<file path="src/rtl/video_timing_gen.sv">
// Raster timing generator: pixel coordinates, data-enable, syncs, and a once-per-frame
// animate pulse. The strobes are registered so they always match the coordinates in the same cycle.
module video_timing_gen #(
    parameter int unsigned H_ACTIVE = 1280,
    parameter int unsigned H_FP     = 110,
    parameter int unsigned H_SYNC   = 40,
    parameter int unsigned H_BP     = 220,
    parameter int unsigned V_ACTIVE = 720,
    parameter int unsigned V_FP     = 5,
    parameter int unsigned V_SYNC   = 5,
    parameter int unsigned V_BP     = 20,
    parameter bit          H_POL    = 1'b1,
    parameter bit          V_POL    = 1'b1
) (
    input  logic        i_clk,
    input  logic        i_rst_n,
    input  logic        i_en,
    output logic [11:0] o_x,
    output logic [11:0] o_y,
    output logic        o_de,
    output logic        o_hsync,
    output logic        o_vsync,
    output logic        o_animate,
    output logic [7:0]  o_frame
);

    localparam int unsigned H_TOTAL = H_ACTIVE + H_FP + H_SYNC + H_BP;
    localparam int unsigned V_TOTAL = V_ACTIVE + V_FP + V_SYNC + V_BP;

    localparam logic [11:0] HLast    = 12'(H_TOTAL - 1);
    localparam logic [11:0] VLast    = 12'(V_TOTAL - 1);
    localparam logic [11:0] HActive  = 12'(H_ACTIVE);
    localparam logic [11:0] VActive  = 12'(V_ACTIVE);
    localparam logic [11:0] HsStart  = 12'(H_ACTIVE + H_FP);
    localparam logic [11:0] HsEnd    = 12'(H_ACTIVE + H_FP + H_SYNC);
    localparam logic [11:0] VsStart  = 12'(V_ACTIVE + V_FP);
    localparam logic [11:0] VsEnd    = 12'(V_ACTIVE + V_FP + V_SYNC);

    if (H_TOTAL > 4096 || V_TOTAL > 4096) begin : g_size_check
        $error("video_timing_gen: H_TOTAL/V_TOTAL must not exceed 4096");
    end

    logic [11:0] x_q, x_d, y_q, y_d;
    logic        de_q, de_d;
    logic        hsync_q, hsync_d;
    logic        vsync_q, vsync_d;
    logic        animate_q, animate_d;
    logic [7:0]  frame_q, frame_d;
    logic        started_q, started_d;

    logic [11:0] step_x, step_y, pos_x, pos_y;

    always_comb begin
        // Counter step; anything at or beyond the last position folds back to 0.
        if (x_q >= HLast) begin
            step_x = 12'd0;
            step_y = (y_q >= VLast) ? 12'd0 : y_q + 12'd1;
        end else begin
            step_x = x_q + 12'd1;
            step_y = (y_q > VLast) ? 12'd0 : y_q;
        end
    end

    always_comb begin
        x_d       = x_q;
        y_d       = y_q;
        de_d      = de_q;
        hsync_d   = hsync_q;
        vsync_d   = vsync_q;
        animate_d = 1'b0;
        frame_d   = frame_q;
        started_d = started_q;
        pos_x     = x_q;
        pos_y     = y_q;

        if (i_en) begin
            // The first enabled edge after reset only validates the decode of (0,0).
            if (started_q) begin
                pos_x     = step_x;
                pos_y     = step_y;
                animate_d = (step_x == 12'd0) && (step_y == VActive);
            end
            started_d = 1'b1;
            x_d       = pos_x;
            y_d       = pos_y;
            de_d      = (pos_x < HActive) && (pos_y < VActive);
            hsync_d   = ((pos_x >= HsStart) && (pos_x < HsEnd)) ? H_POL : ~H_POL;
            vsync_d   = ((pos_y >= VsStart) && (pos_y < VsEnd)) ? V_POL : ~V_POL;
            frame_d   = frame_q + 8'(animate_d);
        end
    end

    always_ff @(posedge i_clk) begin
        if (!i_rst_n) begin
            x_q       <= 12'd0;
            y_q       <= 12'd0;
            de_q      <= 1'b0;
            hsync_q   <= ~H_POL;
            vsync_q   <= ~V_POL;
            animate_q <= 1'b0;
            frame_q   <= 8'd0;
            started_q <= 1'b0;
        end else begin
            x_q       <= x_d;
            y_q       <= y_d;
            de_q      <= de_d;
            hsync_q   <= hsync_d;
            vsync_q   <= vsync_d;
            animate_q <= animate_d;
            frame_q   <= frame_d;
            started_q <= started_d;
        end
    end

    assign o_x       = x_q;
    assign o_y       = y_q;
    assign o_de      = de_q;
    assign o_hsync   = hsync_q;
    assign o_vsync   = vsync_q;
    assign o_animate = animate_q;
    assign o_frame   = frame_q;

endmodule

</file>
<file path="config.mk">
export PLATFORM = ihp-sg13g2
export DESIGN_NAME = video_timing_gen
export DESIGN_NICKNAME = d
export VERILOG_FILES = /design/src/rtl/video_timing_gen.sv
export SDC_FILE = /design/constraint.sdc
export NUM_CORES = 1
export LEC_CHECK = 0
export ABC_AREA = 1
export ABC_CLOCK_PERIOD_IN_PS = 2800
export BUFFER_PORTS_ARGS = -buffer_cell sg13g2_buf_4
export CAP_MARGIN = 20
export CORE_MARGIN = 25
export CORE_UTILIZATION = 45
export CTS_CLUSTER_SIZE = 5
export DETAILED_ROUTE_END_ITERATION = 8
export PLACE_DENSITY_LB_ADDON = 0.1
export SLEW_MARGIN = 30
export SYNTH_ARGS = -nofsm -noshare
export SYNTH_HDL_FRONTEND = slang
export SYNTH_SLANG_ARGS = --single-unit
</file>
<file path="constraint.sdc">
create_clock -name i_clk -period 2.8 [get_ports i_clk]
set_input_delay 0 -clock i_clk [delete_from_list [all_inputs] [get_ports i_clk]]
set_output_delay 0 -clock i_clk [all_outputs]
set_load 0.05 [all_outputs]
</file>
# [Word-level counts from Yosys, hierarchy flattened]
# Cells that the tools add are included.
[classes] addsub=3 magnitude_cmp=9 eq_ne=1 muxes=12 n_reduce_logical=6
[op_table] operator="$mux 12" n=8
[op_table] operator="$add 12x1->12 const B" n=2
[op_table] operator="$ge 12x10->1 const B" n=2
[op_table] operator="$ge 12x11->1 const B" n=2
[op_table] operator="$lt 12x10->1 const B" n=2
[op_table] operator="$lt 12x11->1 const B" n=2
[op_table] operator="$eq 12x10->1 const B" n=1
[op_table] operator="$gt 12x10->1 const B" n=1
[op_table] operator="$logic_not 12->1" n=1
[op_table] operator="$add 8x1->8" n=1
[op_table] operator="$logic_and 1x1->1" n=4
[op_table] operator="$mux 1" n=4
[op_table] operator="$reduce_and 2->1" n=1
[word_totals] reg_bits=37 input_bits=3 out_inout_bits=36

# [Longest topological paths before layout]
[logic_depth] word_depth=8 mapped_depth=17 mapped_depth_nobuf=17

# [Worst setup path before layout]
# No wires, ideal clock.
[synth_timing] kind="register -> register" start="register y_q[6], in the netlist o_y[6]" end="register frame_q[7], in the netlist o_frame[7]" setup_ps=119 arrival_ps=1732 required_time_ps=2681 path_slack_ps=949 path_stages_with_launch=16 path_buffers=0 period_less_slack_ps=1851 cell_sequence="dfrbpq_1 > nand3_1 > nor2_2 > nand3_1 > nand2_2 > nor2_2 > nand2_1 > nand2_2 > nor2_2 > nand3_1 > nor2_2 > nand4_1 > nor3_2 > nand2_2 > nand2b_2 > nor2b_2"
[synth_between] elab_chain_cells=8 word_cells_on_any_way=11 cone_classes="add/sub (2); order compare (2); eq/ne (1); mux (5); reduce/logical (1)"
[synth_rtl] element="start, declared" line="43" rtl="logic [11:0] x_q, x_d, y_q, y_d;"
[synth_rtl] element="start signal, assigned" line="105" rtl="y_q <= y_d;"
[synth_rtl] element="$add 12x1->12 (tied with other cells)" line="57" rtl="step_y = (y_q >= VLast) ? 12'd0 : y_q + 12'd1;"
[synth_rtl] element="$mux 12 (on tied branches)" line="57, 60"
[synth_rtl] element="$mux 12 *" line="55" rtl="if (x_q >= HLast) begin"
[synth_rtl] element="$eq 12x10->1 *" line="81" rtl="animate_d = (step_x == 12'd0) && (step_y == VActive);"
[synth_rtl] element="$logic_and 1x1->1 *" line="81"
[synth_rtl] element="$mux 1 *" line="78" rtl="if (started_q) begin"
[synth_rtl] element="$mux 1 *" line="76" rtl="if (i_en) begin"
[synth_rtl] element="$add 8x1->8 *" line="89" rtl="frame_d = frame_q + 8'(animate_d);"
[synth_rtl] element="end signal, assigned" line="110" rtl="frame_q <= frame_d;"
[synth_rtl] element="end, declared" line="48" rtl="logic [7:0] frame_q, frame_d;"
# Mark *: on every way between the ends. The rest lies on a longest branch, timed or not. The select of a mux whose other input is x is not followed.
# A chain may end at the register's enable or synchronous reset.

# [Worst setup path after layout]
[layout_timing] start="register y_q[1], in the netlist o_y[1]" end="register frame_q[7], in the netlist o_frame[7]"
# The elaborated chain is that of the path after synthesis.

==> results.md <==
- Maximum clock rate: 499 MHz
- Worst clock skew: 0.00583 ns
- CTS tree: built
- Hold/Removal Path Class: input pin to flop
- Pins over their fanout limit: 0
- Chip height: 147 microns
- Ant. Diodes: 0
- # Taps: 0
- Via count: 2255
- Final period util: 71.6%
- CTS Sinks: 37
- Worst setup margin: 0.795 ns
- Initial DRC count: 113
- Initial antenna violation count: 0
- CP max stage cell: dfrbpq_1
- Num rows: 25
- CTS buffer count: 9
- Port bufs: 38
- Final total power: 1.02 mW
- Worst Tran Pin Value: 0.297 ns
- Worst path cell trace: nand2_2 > nor3_2 > xor2_1 > nor2_1 > nand3_1 > nor2_2 > nand3_1 > nor2_2 > nand4_1 > nor3_2 > nand2_2 > nand2b_2 > nor2b_2
- GPL Wtd Cong: 0.484
- Switching Share: 16.0%
- I/O pin cnt: 39
- Sw Pwr: 0.162 mW
- Total gr overflow: 0
- Number of buffers added for setup after CTS: 0
- Main combinational cell family by area after synthesis: simple AND/OR/NAND/NOR gates
- Fill count: 551
- Distinct cells, synth: 28
- Status: completed
- Core area: 9070 sq um
- Multiplexer share of the synthesized area: 0%
- Critical Path AT: 2.11 ns
- Proportion of layout cells with a drive suffix above 1: 18.9%
- Pre-CTS WS: 0.807 ns
- Yosys reg bits: 37
- RSZ-0062 raised after global routing: no
- DR pass1 iterations: 4
- Yosys Warn Count: 1
- Fin. Hold Viols: 0
- Starting density of the core: 46.2%
- Most frequent cells in the layout: nand2_1 (54), buf_4 (47), inv_1 (44)
- Post-synthesis compound-gate area fraction: 12.5%
- Fin nets: 404
- Routed length per instance: 21.4 microns
- Vias in the first global route: 2179
- DRC viols: 0
- Slew Limit Fails: 0
- TNS Setup: 0 ns
- Xor and xnor fraction of the mapped netlist area: 2.08%
- Avg Cell Area, Syn: 13.3 sq um
- Max cap viols: 0
- Synth-to-layout area growth: 22.7%
- Power share of the clock group: 24.0%
- H-tree Lvls: 3
- Setup crit end kind: flop
- # setup viols final: 0
- Peak VDD IR: 0.00148 V
- Dpl hpwl: 6850 microns
- Total routed wirelength: 8610 microns
- Cell-internal power: 0.853 mW
- LEAKAGE: 263 nW
- Crit path max fanout: 7
- DIE AREA: 21500 sq um
- Simple-gate share of the synthesized area: 34.3%
- Dpl cells: 389
- Chip width: 147 microns
- Commonest non-fill, non-tap cell in the layout: nand2_1
- CTS Buffer Depth: 2
- Final min period: 2.01 ns
- Worst Path Required: 2.91 ns
- Gr usage total: 5.65%
- Sequential share of the synthesized area: 43.3%
- Non-filler cells, final: 402
- Via-to-Cell Ratio: 5.61
- First-pass GRT wire length: 13600 microns
- Crit Path Class: flop to flop
- Comb power frac: 4.8%
- Max stage delay on crit path: 0.28 ns
- Root Driver: buf_4
- Resize count post-CTS: 0
- Clock Latency Late Sink: 0.23 ns
- CP Launch Type: flop
- Mapped Area: 4190 sq um
- ANT nets after route: 0
- Reg clk slew, reported paths: 0.04 ns
- Maximum number of pins on one net before global-route repair: 9
- Synthesized netlist cell count: 314
- PD cells: 197 nW/um^2
- Sequential power share: 71.3%
- Max_slew headroom: 88.2%
==> kinds of logic after synthesis <==
group           after synthesis
simple gates                165
compound gates               55
buf+inv                      50
flops                        37
xor+xnor                      6
other cells                   1
==> critical path, delay by kind of cell (launching register included) <==
kind	cells	cell delay (ns)
xor+xnor	1	0.18
simple gates	12	1.45
flops	1	0.28
==> path summary, 6_finish.rpt <==
kind                end    from  slack (ns)  depth (start not counted)
min              o_y[2]    i_en        0.10                          3
max reg2reg  o_frame[7]  o_y[1]        0.79                         13
min reg2reg        o_de    o_de        0.31                          2
max          o_frame[7]  o_y[1]        0.79                         13
==> stage by stage <==
| stage | utilization (%) | hold WS, ns | cell area (sq um) |
|---|---|---|---|
| floorplan | - | 0.0859 | 4450 |
| global placement | 54.9 | 0.194 | 4980 |
| detailed placement | 54.9 | 0.194 | 4980 |
| CTS | 56.7 | 0.0785 | 5140 |
| global route | 56.7 | 0.0871 | 5140 |
| finish | 56.7 | 0.102 | 5140 |
==> state kept, by name, indices dropped and copies added (netlist names) <==
signal,flops
o_x,12
o_y,12
o_frame,8
o_animate,1
o_de,1
o_hsync,1
o_vsync,1
started_q,1
==> layer usage <==
metal | wire [microns] | vias to the layer above | GRT usage, %
Metal5 | 37 | - | 0
Metal1 | - | 1199 | -
Metal3 | 3710 | 57 | 8.74
Metal2 | 4540 | 997 | 14.5
Metal4 | 322 | 2 | 0
==> cells in the mapped netlist, drive strengths merged <==
cell type	number	share of area (%)
a21oi	17	3.8
a221oi	1	0.35
a22oi	9	2.3
and3	1	0.30
buf	5	1.6
dfrbpq	37	43
inv	45	6.0
nand2	66	12
nand2b	5	1.2
nand3	18	3.9
nand3b	4	1.2
nand4	5	1.3
nor2	38	7.3
nor2b	9	2.0
nor3	16	3.8
nor4	3	0.78
o21ai	28	6.1
tiehi	1	0.17
xnor2	4	1.4
xor2	2	0.69
==> final cells by class <==
class,count,area [sq um],area share [%]
multi-input combinational,226,2050,39.9
sequential,37,1810,35.3
timing repair buffer,45,611,11.9
tie,37,269,5.22
inverter,45,252,4.90
clock buffer,9,131,2.54
clock inverter,3,16.3,0.318
==> power groups by stage <==
stage               Sequential, mW  Combinational [mW]  Clock, mW
floorplan                    0.737              0.0282          0
global placement             0.732              0.0468          0
detailed placement           0.732              0.0469          0
CTS                          0.723              0.0479      0.256
global route                 0.723              0.0544      0.280
finish                       0.724              0.0485      0.243
==> timing repair <==
action | in CTS | in global routing
hold buffers | 1 | 0
endpoints found under the setup margin | 0 | 0
hold endpoints to repair | 5 | 0
No activity file was read; power rests on OpenSTA's default activity.
